--- src/rtl/eth_pkg.sv ---
// Shared Ethernet receive/transmit definitions: FSM states, CRC-32 constants,
// MII preamble/SFD nibbles and err_code bit positions.
package eth_pkg;

   typedef enum logic [1:0] {
      ST_IDLE,
      ST_PREAMBLE,
      ST_DATA,
      ST_DROP
   } rx_state_e;

   localparam logic [31:0] CRC32_POLY    = 32'h04C11DB7;
   localparam logic [31:0] CRC32_INIT    = 32'hFFFFFFFF;
   localparam logic [31:0] CRC32_RESIDUE = 32'hC704DD7B;

   localparam logic [3:0] NIB_PREAMBLE = 4'h5;
   localparam logic [3:0] NIB_SFD      = 4'hD;

   localparam int ERR_CRC = 0;
   localparam int ERR_LEN = 1;
   localparam int ERR_PHY = 2;

   function automatic logic [31:0] bitrev32(input logic [31:0] v);
      logic [31:0] r;
      for (int i = 0; i < 32; i++) r[i] = v[31-i];
      return r;
   endfunction

endpackage

--- src/rtl/crc32_d8.sv ---
// One-byte step of the reflected Ethernet CRC-32 (LSB of the byte enters first).
// Purely combinational so both receive and transmit paths can wrap it in their own register.
module crc32_d8
   import eth_pkg::*;
(
   input  logic [31:0] crc_i,
   input  logic [7:0]  data_i,
   output logic [31:0] crc_o
);

   localparam logic [31:0] POLY_REFL = bitrev32(CRC32_POLY);

   logic [31:0] crc_work;

   always_comb begin
      crc_work = crc_i;
      for (int i = 0; i < 8; i++) begin
         if (crc_work[0] ^ data_i[i]) crc_work = (crc_work >> 1) ^ POLY_REFL;
         else                         crc_work = crc_work >> 1;
      end
      crc_o = crc_work;
   end

endmodule

--- src/rtl/mii_frame_receiver.sv ---
// MII nibble-to-byte frame receiver: preamble/SFD detection, byte assembly,
// FCS check, length policing and a per-frame status strobe.
module mii_frame_receiver
   import eth_pkg::*;
#(
   parameter int MIN_LEN = 64,
   parameter int MAX_LEN = 1522
) (
   input  logic        eth_rx_clk,
   input  logic        eth_rx_rstn,
   input  logic [3:0]  eth_rx_d,
   input  logic        eth_rx_dv,
   input  logic        eth_rx_err,
   output logic [7:0]  byte_data,
   output logic        byte_valid,
   output logic        frame_start,
   output logic        frame_end,
   output logic        frame_good,
   output logic [2:0]  err_code,
   output logic [10:0] frame_len
);

   localparam logic [10:0] MIN_LEN_C = 11'(MIN_LEN);
   localparam logic [10:0] MAX_LEN_C = 11'(MAX_LEN);

   logic        rst_meta_q, rst_sync_q;
   rx_state_e   state_q;
   logic        armed_q, in_frame_q, odd_q;
   logic [3:0]  low_nib_q;
   logic [10:0] cnt_q;
   logic [2:0]  err_q;
   logic [31:0] crc_q;
   logic [7:0]  byte_data_q;
   logic        byte_valid_q, frame_start_q, frame_end_q, frame_good_q;
   logic [2:0]  err_code_q;
   logic [10:0] frame_len_q;

   logic [31:0] crc_d;
   logic [10:0] cnt_d;
   logic        len_bad, crc_ok;
   logic [2:0]  end_err;

   // Reset asserts immediately but releases only after two clean clock edges.
   always_ff @(posedge eth_rx_clk or negedge eth_rx_rstn) begin
      if (!eth_rx_rstn) begin
         rst_meta_q <= 1'b0;
         rst_sync_q <= 1'b0;
      end else begin
         rst_meta_q <= 1'b1;
         rst_sync_q <= rst_meta_q;
      end
   end

   crc32_d8 u_crc (
      .crc_i  (crc_q),
      .data_i ({eth_rx_d, low_nib_q}),
      .crc_o  (crc_d)
   );

   assign cnt_d   = (cnt_q == 11'h7FF) ? cnt_q : cnt_q + 11'd1;
   assign len_bad = (cnt_q < MIN_LEN_C) || (cnt_q > MAX_LEN_C);
   // The register shifts right, so compare its bit-reversed image to the residue.
   assign crc_ok  = (bitrev32(crc_q) == CRC32_RESIDUE);

   always_comb begin
      end_err = err_q;
      if (len_bad) end_err[ERR_LEN] = 1'b1;
      if (odd_q)   end_err[ERR_PHY] = 1'b1;
      if (state_q == ST_DATA && !crc_ok) end_err[ERR_CRC] = 1'b1;
   end

   always_ff @(posedge eth_rx_clk or negedge rst_sync_q) begin
      if (!rst_sync_q) begin
         state_q       <= ST_IDLE;
         armed_q       <= 1'b0;
         in_frame_q    <= 1'b0;
         odd_q         <= 1'b0;
         low_nib_q     <= 4'h0;
         cnt_q         <= 11'd0;
         err_q         <= 3'b000;
         crc_q         <= CRC32_INIT;
         byte_data_q   <= 8'h00;
         byte_valid_q  <= 1'b0;
         frame_start_q <= 1'b0;
         frame_end_q   <= 1'b0;
         frame_good_q  <= 1'b0;
         err_code_q    <= 3'b000;
         frame_len_q   <= 11'd0;
      end else begin
         byte_valid_q  <= 1'b0;
         frame_start_q <= 1'b0;
         frame_end_q   <= 1'b0;
         // After a reset the tail of an interrupted frame must drain before we listen again.
         armed_q       <= armed_q | ~eth_rx_dv;
         case (state_q)
            ST_IDLE: begin
               if (eth_rx_dv && armed_q && eth_rx_d == NIB_PREAMBLE) state_q <= ST_PREAMBLE;
            end
            ST_PREAMBLE: begin
               if (!eth_rx_dv) begin
                  state_q <= ST_IDLE;
               end else if (eth_rx_d == NIB_SFD) begin
                  state_q    <= ST_DATA;
                  in_frame_q <= 1'b1;
                  odd_q      <= 1'b0;
                  cnt_q      <= 11'd0;
                  err_q      <= 3'b000;
                  crc_q      <= CRC32_INIT;
               end else if (eth_rx_d != NIB_PREAMBLE) begin
                  state_q <= ST_DROP;
               end
            end
            ST_DATA: begin
               if (!eth_rx_dv) begin
                  frame_end_q  <= 1'b1;
                  frame_len_q  <= cnt_q;
                  err_code_q   <= end_err;
                  frame_good_q <= (end_err == 3'b000);
                  in_frame_q   <= 1'b0;
                  state_q      <= ST_IDLE;
               end else if (eth_rx_err) begin
                  err_q[ERR_PHY] <= 1'b1;
                  state_q        <= ST_DROP;
               end else if (!odd_q) begin
                  low_nib_q <= eth_rx_d;
                  odd_q     <= 1'b1;
               end else begin
                  odd_q <= 1'b0;
                  cnt_q <= cnt_d;
                  if (cnt_d > MAX_LEN_C) begin
                     err_q[ERR_LEN] <= 1'b1;
                     state_q        <= ST_DROP;
                  end else begin
                     byte_data_q   <= {eth_rx_d, low_nib_q};
                     byte_valid_q  <= 1'b1;
                     frame_start_q <= (cnt_q == 11'd0);
                     crc_q         <= crc_d;
                  end
               end
            end
            ST_DROP: begin
               if (!eth_rx_dv) begin
                  if (in_frame_q) begin
                     frame_end_q  <= 1'b1;
                     frame_len_q  <= cnt_q;
                     err_code_q   <= end_err;
                     frame_good_q <= (end_err == 3'b000);
                  end
                  in_frame_q <= 1'b0;
                  state_q    <= ST_IDLE;
               end else if (in_frame_q) begin
                  // Keep counting so the reported length reflects the whole frame.
                  odd_q <= ~odd_q;
                  if (odd_q) cnt_q <= cnt_d;
               end
            end
            default: state_q <= ST_IDLE;
         endcase
      end
   end

   assign byte_data   = byte_data_q;
   assign byte_valid  = byte_valid_q;
   assign frame_start = frame_start_q;
   assign frame_end   = frame_end_q;
   assign frame_good  = frame_good_q;
   assign err_code    = err_code_q;
   assign frame_len   = frame_len_q;

endmodule

--- config.mk ---
export PLATFORM = ihp-sg13g2
export DESIGN_NAME = mii_frame_receiver
export DESIGN_NICKNAME = d
export VERILOG_FILES = /design/src/rtl/eth_pkg.sv /design/src/rtl/crc32_d8.sv /design/src/rtl/mii_frame_receiver.sv
export SDC_FILE = /design/constraint.sdc
export NUM_CORES = 1
export LEC_CHECK = 0
export ABC_AREA = 1
export BUFFER_PORTS_ARGS = -buffer_cell sg13g2_buf_2
export CAP_MARGIN = 20
export CORE_MARGIN = 17
export CORE_UTILIZATION = 60
export CTS_CLUSTER_DIAMETER = 120
export DETAILED_ROUTE_END_ITERATION = 16
export PLACE_DENSITY = 0.9
export SYNTH_ARGS = -nofsm -noshare
export SYNTH_HDL_FRONTEND = slang
export SYNTH_SLANG_ARGS = --single-unit
--- constraint.sdc ---
create_clock -name eth_rx_clk -period 2.2 [get_ports eth_rx_clk]
set_clock_uncertainty 0.2 [all_clocks]
set_input_delay 0.33 -clock eth_rx_clk [delete_from_list [all_inputs] [get_ports eth_rx_clk]]
set_output_delay 0.33 -clock eth_rx_clk [all_outputs]
set_load 0.02 [all_outputs]
== Word level (Yosys, flattened, before mapping) ==
Index checks and enable logic that the tools add are counted.

* Register bits after elaboration: 82
* Output and inout port bits: 26
* Bits of input ports: 8

* Eq/ne operators: 25
* Multiplexer cells: 83
* Bitwise operators: 21
* Order comparisons: 3
* Reductions and logical operators: 22
* $add $sub $neg: 1

{| class="wikitable"
|+ Operators by type and width
! operator !! number
|-
| 32-bit 2-to-1 mux || 14
|-
| 11-bit 2-to-1 mux || 11
|-
| 13-bit NOT with 14-bit output || 8
|-
| 32-bit one-hot mux with 2 select lines || 1
|-
| 1-bit 2-to-1 mux || 33
|-
| 11-bit one-hot mux with 3 select lines || 1
|-
| 32-bit equality test (second input constant) || 1
|-
| 2-bit != test (second input constant) || 13
|-
| 11-bit > comparator (second input constant) || 2
|-
| 11-bit one-hot mux with 2 select lines || 1
|-
| 7-bit AND reduction || 3
|-
| 2-bit 2-to-1 mux || 10
|-
| 3-bit 2-to-1 mux || 5
|-
| 5-bit AND reduction || 3
|-
| 4-bit AND reduction || 3
|-
| 11-bit by 1-bit adder with 11-bit output (second input constant) || 1
|-
| 11-bit equality test (second input constant) || 1
|-
| 11-bit zero test || 1
|-
| 11-bit by 7-bit less-than comparator with 1-bit output (second input constant) || 1
|-
| 4-bit by 3-bit != test with 1-bit output (second input constant) || 2
|-
| 4-bit != test (second input constant) || 2
|-
| 2-bit one-hot mux with 4 select lines || 1
|-
| 1-bit bitwise XOR || 8
|-
| 1-bit one-hot mux with 2 select lines || 3
|-
| 18 further kinds || 26
|}

== Depth between registers and ports, before layout ==
Gate-level depths: netlist (run 1).

* Depth in word-level cells: 21
* Depth in mapped cells: 13
* Gate-level depth less buffers: 11

== Hierarchy ==
A second synthesis (run 1) with hierarchy kept.

* Cell total of the unflattened synthesis: 607
* Area, all modules: 8721.8 µm²

{| class="wikitable"
|+ Modules (own cells, without submodules)
! module !! area each (µm²) !! instances !! cells an instance
|-
| mii_frame_receiver || 7377.4 || 1 || 495
|-
| crc32_d8 || 1344.5 || 1 || 112
|}

== Least setup slack after synthesis (run 1) ==
No wires, ideal clock.

* Path kind: input to register
* Start point: input port eth_rx_d[2]
* End point: register crc_q[20]
* Required time: 1881 ps
* Stages on the path: 8
* Slack: 663 ps
* Arrival: 1218 ps
* Cells stage by stage: xnor2_1 xnor2_1 xnor2_1 nand2_2 nand2_2 nand2_1 nand3_1 nand2_2

* Longest elaborated chain between the ends: 9

{| class="wikitable"
|+ RTL lines
! what !! line !! text
|-
| start, declared || mii_frame_receiver.sv:11 || <nowiki>input logic [3:0] eth_rx_d,</nowiki>
|-
| 1-bit bitwise XOR || crc32_d8.sv:18 || <nowiki>if (crc_work[0] ^ data_i[i]) crc_work = (crc_work >> 1) ^ POLY_REFL;</nowiki>
|-
| 32-bit 2-to-1 mux || crc32_d8.sv:18 ||
|-
| 13-bit NOT with 14-bit output (no line) || -- ||
|-
| 32-bit 2-to-1 mux || crc32_d8.sv:18 ||
|-
| 32-bit 2-to-1 mux || mii_frame_receiver.sv:130 || <nowiki>if (cnt_d > MAX_LEN_C) begin</nowiki>
|-
| 32-bit 2-to-1 mux || mii_frame_receiver.sv:124 || <nowiki>end else if (!odd_q) begin</nowiki>
|-
| 32-bit 2-to-1 mux || mii_frame_receiver.sv:121 || <nowiki>end else if (eth_rx_err) begin</nowiki>
|-
| 32-bit 2-to-1 mux || mii_frame_receiver.sv:114 || <nowiki>if (!eth_rx_dv) begin</nowiki>
|-
| 32-bit one-hot mux with 2 select lines || mii_frame_receiver.sv:95 || <nowiki>case (state_q)</nowiki>
|-
| end signal, assigned || mii_frame_receiver.sv:137 || <nowiki>crc_q <= crc_d;</nowiki>
|-
| end, declared || mii_frame_receiver.sv:32 || <nowiki>logic [31:0] crc_q;</nowiki>
|}

Parallel ways exist; a longest one is shown, timed or not. The select of a mux whose other input is x is not followed.
A chain may end at the register's enable or synchronous reset.

== Worst setup path in the final report (run 1) ==
* Start point: register low_nib_q[1]
* End point: register crc_q[23]

* Longest elaborated chain between the ends: 17

{| class="wikitable"
|+ RTL lines
! what !! line !! text
|-
| start, declared || mii_frame_receiver.sv:29 || <nowiki>logic [3:0] low_nib_q;</nowiki>
|-
| start signal, assigned || mii_frame_receiver.sv:125 || <nowiki>low_nib_q <= eth_rx_d;</nowiki>
|-
| 1-bit bitwise XOR (*) || crc32_d8.sv:18 ||
|-
| 32-bit 2-to-1 mux (*) (2 in a row) || crc32_d8.sv:18 ||
|-
| 13-bit NOT with 14-bit output (no line) || -- ||
|-
| 32-bit 2-to-1 mux (*) || crc32_d8.sv:18 ||
|-
| 13-bit NOT with 14-bit output (no line) || -- ||
|-
| 32-bit 2-to-1 mux (*) (2 in a row) || crc32_d8.sv:18 ||
|-
| 13-bit NOT with 14-bit output (no line) || -- ||
|-
| 32-bit 2-to-1 mux (*) || crc32_d8.sv:18 ||
|-
| 13-bit NOT with 14-bit output (no line) || -- ||
|-
| 32-bit 2-to-1 mux (*) || crc32_d8.sv:18 ||
|-
| 32-bit 2-to-1 mux (*) || mii_frame_receiver.sv:130 ||
|-
| 32-bit 2-to-1 mux (*) || mii_frame_receiver.sv:124 ||
|-
| 32-bit 2-to-1 mux (*) || mii_frame_receiver.sv:121 ||
|-
| 32-bit 2-to-1 mux (*) || mii_frame_receiver.sv:114 ||
|-
| 32-bit one-hot mux with 2 select lines (*) || mii_frame_receiver.sv:95 ||
|}

Mark *: on every way between the ends. The rest lies on a longest branch, timed or not. The select of a mux whose other input is x is not followed.

==> impl_results.md, run 1 <==
* Residual DRC at 0
* Setup TNS at 0 ns
* Pint at 0.00438 W
* GPL Wtd Cong at 0.513
* Final wirelength at 14800 microns
* HP Class: in -> reg
* Failing checks: max-fanout violations
* Cells on worst reg2reg path at 10
* Hold depth at 3
* Slew headroom at 80.9%
* R2r startpoint: low_nib_q[1]
* Postcts setup bufs at 0
* Max-fanout violation count at 1
* Switch share at 36.9%
* First-pass GRT wire length at 24200 microns
* Clock tree sinks at 82
* Max H-tree Level at 4
* CTS clock-pin slew for the worst setup and hold paths at 0.04 ns
* Register bit total from synthesis at 82
* Least-Margin Pin Slew at 0.478 ns
* Vias per cell at 6.27
* TritonCTS buffer count at 17
* RSZ-0062 raised after global routing: no
* Routed length per placed instance at 24.3 microns
* Clock root buffer: buf_4
* Comb power frac at 44.9%
* Reg2reg setup slack at 0.32 ns
* P_leak at 310 nW
* Critical path data required time at 2.22 ns
* Starting density of the core at 61.6%
* Worst R2R End: crc_q[23]
* Cell Count, Final, Fillers Out at 610
* PwrDens at 770 nW/um^2
* Die W at 150 microns
* Final min period at 1.88 ns
* Port Buffers at 33
* Layout cell share with drive strength beyond 1 at 11.1%
* Post-Synthesis Cells at 523
* CTS tree: done
* Critical Path Most Common Cell: nand2_1
* GRT Util Overall at 9.44%
* Max VDD drop at 15.1 mV
* Die area at 22500 sq um
* Final nets at 606
* Vias in the first global route at 3816
* Final Hold Vio Count at 0
* Status: finished, violations left
* Antenna Nets Post-Route at 0
* Rows at 30
* Worst Hold Launch: eth_rx_d[1]
* Max Cap Viol at 0
* CP Launch Type: flip-flop
* CP Class: reg -> reg
* Tapcells at 0
* CP Depth at 10
* Fmax at 532 MHz
* Initial antenna violation count at 0
* Fillers at 619
* Delay-heaviest family, CP: simple AND/OR/NAND/NOR gates
* Drt pass-1 iters at 4
* Clock latency on the worst-skew pair at 0.34 ns
* Area growth, synth to finish at 11.7%
* Syn_nets at 531
* Initial DRC Count at 323
* Register area share after synthesis at 49.7%
* Crit-path slowest cell: xnor2_1
* Placed cells at 576
* Vias at 3825
* Crit path buf inv count at 0
* WP data arrival at 1.90 ns
* Final setup viols at 0
* Die span in y at 150 microns
* Global route total overflow at 0
* Synth cell types at 25
* CP Capture Type: flip-flop
* CTS resizes at 0
* Power, Total at 0.00694 W
* Sw Pwr at 0.00256 W
* Clock power share at 13.9%
* Critical Path Max Stage Delay at 0.42 ns
* Post-Syn Area per Cell at 15.4 sq um
* Sequential Power Share at 41.1%
* ANT cells at 0
* Mapped cell area at 8080 sq um
* Crit Path Max Fanout at 7
* Worst-path cell chain: xnor2_1 -> nand2_1 -> nand2_1 -> nand2_1 -> nand2_1 -> nand2_1 -> nand2_1 -> nand2_1 -> nand3_1 -> nand2_2
* IO Count at 34
* Fin. max-slew vios at 0
* Crit share post-route at 85.4%
* Core ar. at 13100 sq um
* Synth Warn # at 1
* Largest net degree at the start of global routing at 17
* Clk buf depth at 2
* Hold Path Sink: low_nib_q[1]
* Detailed Place HPWL at 11500 microns
worst max path at each step:
stage | end | from
after detailed placement | crc_q[15] | eth_rx_d[1]
final | crc_q[23] | low_nib_q[1]
after global routing | crc_q[10] | eth_rx_dv
after floorplan | armed_q | rst_sync_q
after global placement | crc_q[15] | eth_rx_d[1]
after CTS | crc_q[2] | eth_rx_dv
per-stage QoR:
stage / area (sq um) / setup slack [ns] / hold slack, ns / util (%)
floorplan: 8080 / 0.264 / -0.0164 / -
global placement: 8500 / 0.377 / -0.0144 / 64.8
detailed placement: 8500 / 0.348 / -0.0137 / 64.8
CTS: 9020 / 0.367 / 0.00815 / 68.8
global route: 9020 / 0.229 / 0.0100 / 68.8
finish: 9020 / 0.322 / 0.0213 / 68.8
synthesized netlist by cell type:
| cell type | instances | area share, % |
|---|---|---|
| a21o_1 | 1 | 0.16 |
| nor2_2 | 3 | 0.40 |
| a221oi_1 | 1 | 0.18 |
| dfrbpq_1 | 82 | 50 |
| nor3_1 | 6 | 0.67 |
| nor4_1 | 6 | 0.81 |
| buf_2 | 7 | 0.79 |
| and2_1 | 1 | 0.11 |
| inv_1 | 40 | 2.7 |
| nand3_1 | 30 | 3.4 |
| inv_2 | 5 | 0.45 |
| nor2b_1 | 2 | 0.22 |
| tiehi | 1 | 0.090 |
| nand2b_1 | 6 | 0.67 |
| a21oi_1 | 19 | 2.1 |
| nor2_1 | 25 | 2.2 |
| xor2_1 | 7 | 1.3 |
| buf_4 | 3 | 0.54 |
| nand2_2 | 5 | 0.67 |
| o21ai_1 | 63 | 7.1 |
| buf_1 | 7 | 0.63 |
| xnor2_1 | 66 | 12 |
| nand4_1 | 9 | 1.2 |
| mux2_1 | 4 | 0.90 |
| nand2_1 | 124 | 11 |
flip-flops by register name, indices dropped and copies added (netlist names), 2 cells and up:
name / cells
byte_data: 8
low_nib_q: 4
frame_len: 11
cnt_q: 11
state_q: 2
err_code: 3
err_q: 2
crc_q: 32
cell families after synthesis:
kind of cell	after synthesis	synth area share, %
simple gates	217	21.5
compound gates	84	9.54
flops	82	49.7
xor+xnor	73	13.1
buf+inv	62	5.10
mux	4	0.898
other cells	1	0.0898
layout make-up:
| type | instances | area, sq um | area share (%) |
|---|---|---|---|
| clock buffer | 17 | 392 | 4.34 |
| multi-input combinational | 378 | 3640 | 40.4 |
| clock inverter | 14 | 76.2 | 0.845 |
| inverter | 45 | 254 | 2.82 |
| tie | 1 | 7.26 | 0.0805 |
| timing repair buffer | 73 | 631 | 7.00 |
| sequential | 82 | 4020 | 44.5 |
routing by layer:
layer / wire (microns) / global-route usage [%]
Metal4: 765 / 0.143
Metal3: 6730 / 14.9
Metal2: 7300 / 23.8
Metal5: 26 / 0
tightest hold or removal path, stage by stage:
cell	delay [ns]
buf_2	0.07
inv_2	0.05
o21ai_1	0.07
cells in the final DEF, fill, tap and decap left out, types with 2 or more instances in the layout:
cell,instances
nor4_1,6
xor2_1,7
buf_8,16
o21ai_1,63
nor2_2,3
buf_4,2
nand2_1,124
nand3_1,30
nor3_1,6
buf_1,32
nand4_1,9
inv_1,54
nor2b_1,2
dlygate4sd3_1,3
mux2_1,4
xnor2_1,66
a21oi_1,19
buf_2,37
nand2b_1,6
inv_2,5
nor2_1,25
nand2_2,5
dfrbpq_1,82
repair_timing:
| item | in CTS | in global routing |
|---|---|---|
| hold buffers | 3 | 0 |
| endpoints found under the hold margin | 4 | 0 |
| endpoints found under the setup margin | 0 | 0 |
power by group through the flow:
stage          Sequential [W]  Combinational (W)  Clock, W
2_1_floorplan         0.00287            0.00230         0
3_3_place_gp          0.00286            0.00289         0
3_5_place_dp          0.00287            0.00300         0
4_1_cts               0.00285            0.00304  0.000988
5_1_grt               0.00289            0.00340   0.00105
6_report              0.00285            0.00312  0.000968
(Power assumes the default switching activity.)
==> inputs of run 2 (changes only) <==
Settings changed: CTS_BUF_LIST from default to sg13g2_buf_16, MAX_ROUTING_LAYER from default to Metal4, SLEW_MARGIN from default to 0.
==> impl_results.md, run 2 (same netlist as run 1, synthesis figures left out) <==
* Final setup viols at 0 (unchanged)
* Cell Count, Final, Fillers Out at 608 (was 610)
* Rows at 30 (unchanged)
* Setup TNS at 0 ns (unchanged)
* GR Util Metal4 at 0.307% (was 0.143%)
* Die area at 22500 sq um (unchanged)
* Most frequent cells in the layout: 124 x nand2_1, 82 x dfrbpq_1, 66 x xnor2_1, 63 x o21ai_1, 54 x inv_1 (unchanged)
* Sw Pwr at 0.00266 W (was 0.00256 W)
* Max Cap Viol at 0 (unchanged)
* Placed cells at 576 (unchanged)
* Clock root buffer: buf_16 (was buf_4)
* P_leak at 302 nW (was 310 nW)
* Max FFs per register at 32 (unchanged)
* Detailed Place HPWL at 11500 microns (unchanged)
* Max VDD drop at 10.1 mV (was 15.1 mV)
* Postcts setup bufs at 0 (unchanged)
* Comb power frac at 41.0% (was 44.9%)
* Clock latency on the worst-skew pair at 0.21 ns (was 0.34 ns)
* TritonCTS buffer count at 17 (unchanged)
* Starting density of the core at 61.6% (unchanged)
* Switch share at 34.9% (was 36.9%)
* Global route total overflow at 0 (unchanged)
* Status: finished, violations left (unchanged)
* CTS tree: done (unchanged)
* Tapcells at 0 (unchanged)
* Vias in the first global route at 3831 (was 3816)
* Largest net degree at the start of global routing at 17 (unchanged)
* CTS clock-pin slew for the worst setup and hold paths at 0.03 ns (was 0.04 ns)
* Metal3 Track Usage GR at 14.6% (was 14.9%)
* Clock power share at 21.4% (was 13.9%)
* IO Count at 34 (unchanged)
* Final min period at 1.86 ns (was 1.88 ns)
* Final nets at 604 (was 606)
* CP Launch Type: flip-flop (unchanged)
* Finished Core Util at 71.4% (was 68.8%)
* Vias per cell at 6.35 (was 6.27)
* Die W at 150 microns (unchanged)
* PwrDens at 812 nW/um^2 (was 770 nW/um^2)
* Port Buffers at 33 (unchanged)
* Critical path data required time at 2.09 ns (was 2.22 ns)
* Slew headroom at 81.7% (was 80.9%)
* GPL Wtd Cong at 0.637 (was 0.513)
* Initial DRC Count at 332 (was 323)
* Layout cell share with drive strength beyond 1 at 11.2% (was 11.1%)
* WL Metal3 at 6770 microns (was 6730 microns)
* Cells on worst reg2reg path at 10 (unchanged)
* WL Metal4 at 1030 microns (was 765 microns)
* CP Class: reg -> reg (unchanged)
* Metal2 WL at 7280 microns (was 7300 microns)
* Final wirelength at 15100 microns (was 14800 microns)
* Crit share post-route at 84.5% (was 85.4%)
* Crit Path Max Fanout at 7 (unchanged)
* Antenna Nets Post-Route at 0 (unchanged)
* Final Hold Vio Count at 0 (unchanged)
* Core ar. at 13100 sq um (unchanged)
* Failing checks: max-fanout violations (unchanged)
* Drt pass-1 iters at 4 (unchanged)
* Pint at 0.00495 W (was 0.00438 W)
* Least-Margin Pin Slew at 0.459 ns (was 0.478 ns)
* Die span in y at 150 microns (unchanged)
* CP Capture Type: flip-flop (unchanged)
* Fillers at 579 (was 619)
* Reg with most FFs: crc_q (unchanged)
* Fmax at 538 MHz (was 532 MHz)
* Fin. max-slew vios at 0 (unchanged)
* Hold depth at 1 (was 3)
* Max-fanout violation count at 1 (unchanged)
* Global route hottest layer: Metal2 (unchanged)
* ANT cells at 0 (unchanged)
* Clk buf depth at 2 (unchanged)
* Routed length per placed instance at 24.8 microns (was 24.3 microns)
* Initial antenna violation count at 0 (unchanged)
* Commonest non-fill, non-tap cell in the layout: nand2_1 (unchanged)
* Residual DRC at 0 (unchanged)
* Max H-tree Level at 4 (unchanged)
* GR Layer Usage Metal2 at 24.8% (was 23.8%)
* Vias at 3861 (was 3825)
* WP data arrival at 1.75 ns (was 1.90 ns)
* HP Class: reg -> reg (was in -> reg)
* RSZ-0062 raised after global routing: no (unchanged)
* Sequential Power Share at 37.6% (was 41.1%)
* GRT Util Overall at 13.3% (was 9.44%)
* First-pass GRT wire length at 24500 microns (was 24200 microns)
* Area growth, synth to finish at 15.9% (was 11.7%)
* Clock tree sinks at 82 (unchanged)
==> run 2: cell count changes in the layout (fill, tap and decap cells not counted) <==
cell	delta
dlygate4sd3_1	-2
buf_16	+17
buf_8	-16
buf_4	-1
==> run 2: layer usage <==
layer	share of wire, %	up-vias
Metal4	6.9	0
Metal2	48	1771
Metal5	0	-
Metal3	45	170
Metal1	-	1920
==> run 2: final timing paths <==
path                         startpoint            to  slack [ns]
max in group asynchronous    rst_sync_q  low_nib_q[0]        1.03
min                             armed_q       armed_q        0.08
min in group asynchronous   eth_rx_rstn    rst_meta_q        0.09
max                        low_nib_q[1]     crc_q[23]        0.34
min reg2reg                     armed_q       armed_q        0.08
max reg2reg                low_nib_q[1]     crc_q[23]        0.34
==> run 2: power by group through the flow <==
stage	combinational, W	clock (W)	sequential (W)
after floorplan	0.00230	0	0.00287
after global placement	0.00289	0	0.00286
after CTS	0.00305	0.00164	0.00286
after global routing	0.00341	0.00170	0.00290
final	0.00312	0.00162	0.00286
after detailed placement	0.00300	0	0.00287
==> run 2: cell type report <==
type	instances	area (sq um)	area share, %
clock buffer	17	771	8.23
clock inverter	14	76.2	0.813
tie	1	7.26	0.0775
timing repair buffer	71	599	6.39
sequential	82	4020	42.9
inverter	45	254	2.71
multi-input combinational	378	3640	38.9
==> run 2: worst max-delay path: stages (launching register included) <==
cell and delay, ns:
dfrbpq_1 0.25, xnor2_1 0.41, nand2_1 0.12, nand2_1 0.15, nand2_1 0.18, nand2_1 0.16
nand2_1 0.07, nand2_1 0.05, nand2_1 0.06, nand3_1 0.05, nand2_2 0.04
==> run 2: what timing repair did <==
action	CTS	global route
hold buffers	1	0
resized for setup	0	0
endpoints found under the hold margin	1	0
==> run 2: through the flow <==
stage,setup WS [ns],cell area [sq um],hold WS [ns],power (W)
floorplan,0.264,8080,-0.0164,0.00516
global placement,0.377,8500,-0.0144,0.00575
detailed placement,0.348,8500,-0.0137,0.00587
CTS,0.387,9370,0.0824,0.00755
global route,0.235,9370,0.0809,0.00800
finish,0.340,9370,0.0828,0.00761
==> inputs of run 3 (changes only) <==
Clock period 2.2 ns to 1.85 ns, I/O delays scaled along.
==> impl_results.md, run 3 (same netlist as run 1, synthesis figures left out) <==
* GPL Wtd Cong at 0.608 (was 0.637)
* First-pass GRT wire length at 26200 microns (was 24500 microns)
* Port Buffers at 33 (unchanged)
* Comb power frac at 42.6% (was 41.0%)
* Fillers at 543 (was 579)
* Most frequent cells in the layout: 123 x nand2_1, 81 x dfrbpq_1, 66 x xnor2_1, 63 x o21ai_1, 54 x inv_1 (was 124 x nand2_1, 82 x dfrbpq_1, 66 x xnor2_1, 63 x o21ai_1, 54 x inv_1)
* Core ar. at 13100 sq um (unchanged)
* Crit Path Max Fanout at 8 (was 7)
* GRT Util Overall at 14.3% (was 13.3%)
* Commonest non-fill, non-tap cell in the layout: nand2_1 (unchanged)
* Starting density of the core at 61.6% (unchanged)
* Critical Path Max Stage Delay at 0.17 ns (was 0.41 ns)
* Detailed Place HPWL at 11700 microns (was 11500 microns)
* Worst-path cell chain: buf_2 -> inv_2 -> nand4_1 -> o21ai_1 -> nand2_1 -> inv_1 -> nand2_1 -> nor2_1 -> buf_4 -> buf_2 -> nor2_1 -> a21oi_1 (was xnor2_1 -> nand2_1 -> nand2_1 -> nand2_1 -> nand2_1 -> nand2_1 -> nand2_1 -> nand2_1 -> nand3_1 -> nand2_2)
* Global route total overflow at 0 (unchanged)
* Switch share at 35.5% (was 34.9%)
* Max VDD drop at 22.1 mV (was 10.1 mV)
* Final Hold Vio Count at 0 (unchanged)
* Vias per cell at 6.53 (was 6.35)
* CP Class: in -> reg (was reg -> reg)
* ANT cells at 0 (unchanged)
* CP Capture Type: flip-flop (unchanged)
* CTS clock-pin slew for the worst setup and hold paths at 0.03 ns (about the same)
* Clock root buffer: buf_16 (unchanged)
* Initial DRC Count at 400 (was 332)
* Final wirelength at 16500 microns (was 15100 microns)
* WP data arrival at 1.59 ns (was 1.75 ns)
* Max-fanout violation count at 1 (unchanged)
* Final worst setup slack at 0.143 ns (was 0.340 ns)
* Multi-input gate area at 3650 sq um (was 3640 sq um)
* Slew headroom at 87.0% (was 81.7%)
* CP Launch Type: input pin (was flip-flop)
* Pint at 0.00602 W (was 0.00495 W)
* TritonCTS buffer count at 17 (unchanged)
* Area growth, synth to finish at 17.7% (was 15.9%)
* Drt pass-1 iters at 4 (unchanged)
* Vias in the first global route at 3893 (was 3831)
* Status: finished, violations left (unchanged)
* Cell Count, Final, Fillers Out at 621 (was 608)
* Initial antenna violation count at 0 (unchanged)
* Residual DRC at 0 (unchanged)
* Crit-path slowest cell: o21ai_1 (was xnor2_1)
* Placed cells at 583 (was 576)
* PwrDens at 982 nW/um^2 (was 812 nW/um^2)
* Layout cell share with drive strength beyond 1 at 12.1% (was 11.2%)
* Clock tree sinks at 82 (unchanged)
* Rows at 30 (unchanged)
* Reg with most FFs: crc_q (unchanged)
* FF+latch area at 4020 sq um (about the same)
* Max FFs per register at 32 (unchanged)
* Sequential Power Share at 36.6% (was 37.6%)
* Fin. max-slew vios at 0 (unchanged)
* Max Cap Viol at 0 (unchanged)
* Final setup viols at 0 (unchanged)
* Die span in y at 150 microns (unchanged)
* Clock latency on the worst-skew pair at 0.22 ns (was 0.21 ns)
* Sw Pwr at 0.00331 W (was 0.00266 W)
* Die area at 22500 sq um (unchanged)
* Crit share post-route at 92.3%
* IO Count at 34 (unchanged)
* Final nets at 617 (was 604)
* Antenna Nets Post-Route at 0 (unchanged)
* CTS tree: done (unchanged)
* Largest net degree at the start of global routing at 17 (unchanged)
* Final min period at 1.71 ns
* Fmax at 586 MHz
* Critical path data required time at 1.73 ns (was 2.09 ns)
* Least-Margin Pin Slew at 0.325 ns (was 0.459 ns)
* Failing checks: max-fanout violations (unchanged)
* P_leak at 300 nW (was 302 nW)
* Vias at 4053 (was 3861)
* Max H-tree Level at 4 (unchanged)
* Tapcells at 0 (unchanged)
* Routed length per placed instance at 26.5 microns (was 24.8 microns)
* Die W at 150 microns (unchanged)
* Clk buf depth at 2 (unchanged)
* Pre-CTS setup slack at 0.0236 ns (was 0.348 ns)
* Clock power share at 20.8% (was 21.4%)
* HP Class: in -> async (was reg -> reg)
-- run 3: worst max-delay path: cells and delay by family --
family | cells | cell delay (ns)
buffers and inverters | 5 | 0.53
AOI/OAI and AO/OA | 2 | 0.23
and+or+nand+nor | 5 | 0.55
-- run 3: cell type report --
type / count / share of cell area (%)
inverter: 45 / 2.67
sequential: 82 / 42.3
clock inverter: 14 / 0.802
clock buffer: 17 / 8.11
tie: 1 / 0.0764
multi-input combinational: 378 / 38.4
timing repair buffer: 84 / 7.64
-- run 3: metal layers --
layer / global-route usage, % / vias up / routed length [microns]
Metal1: - / 1949 / -
Metal4: 0.552 / 0 / 1210
Metal2: 27.5 / 1884 / 8440
Metal3: 14.8 / 220 / 6830
Metal5: - / - / 0
-- run 3: final timing paths --
path                       slack [ns]        start           end  cells past startpoint
min                              0.04  eth_rx_rstn    rst_meta_q                      1
min in group eth_rx_clk          0.05    eth_rx_dv       armed_q                      2
max                              0.14  eth_rx_d[1]     crc_q[27]                     12
max in group asynchronous        0.77   rst_sync_q     crc_q[17]                      2
max reg2reg                      0.14   state_q[1]  byte_data[1]                      8
min reg2reg                      0.08      armed_q       armed_q                      1
-- run 3: power groups by stage --
stage	combinational (W)	clock [W]	sequential (W)
floorplan	0.00273	0	0.00340
global placement	0.00355	0	0.00340
detailed placement	0.00369	0	0.00342
CTS	0.00382	0.00195	0.00341
global route	0.00435	0.00203	0.00346
finish	0.00398	0.00194	0.00342
-- run 3: repair_timing --
action,4_1_cts,5_1_grt
setup endpoints to repair,0,13
gates resized for setup,0,3
setup buffers,0,6
hold buffers,1,0
endpoints found under the hold margin,1,0
-- run 3: stage by stage --
stage                      TNS, ns  hold slack (ns)  total power [W]  instance area, sq um  util [%]
after global placement           0          -0.0146          0.00695                  8580      65.4
after detailed placement         0          -0.0159          0.00711                  8580      65.4
after CTS                        0           0.0257          0.00917                  9450      72.0
after floorplan                  0          -0.0164          0.00614                  8080         -
after global routing      -0.00212           0.0176          0.00984                  9510      72.5
final                            0           0.0365          0.00933                  9510      72.5
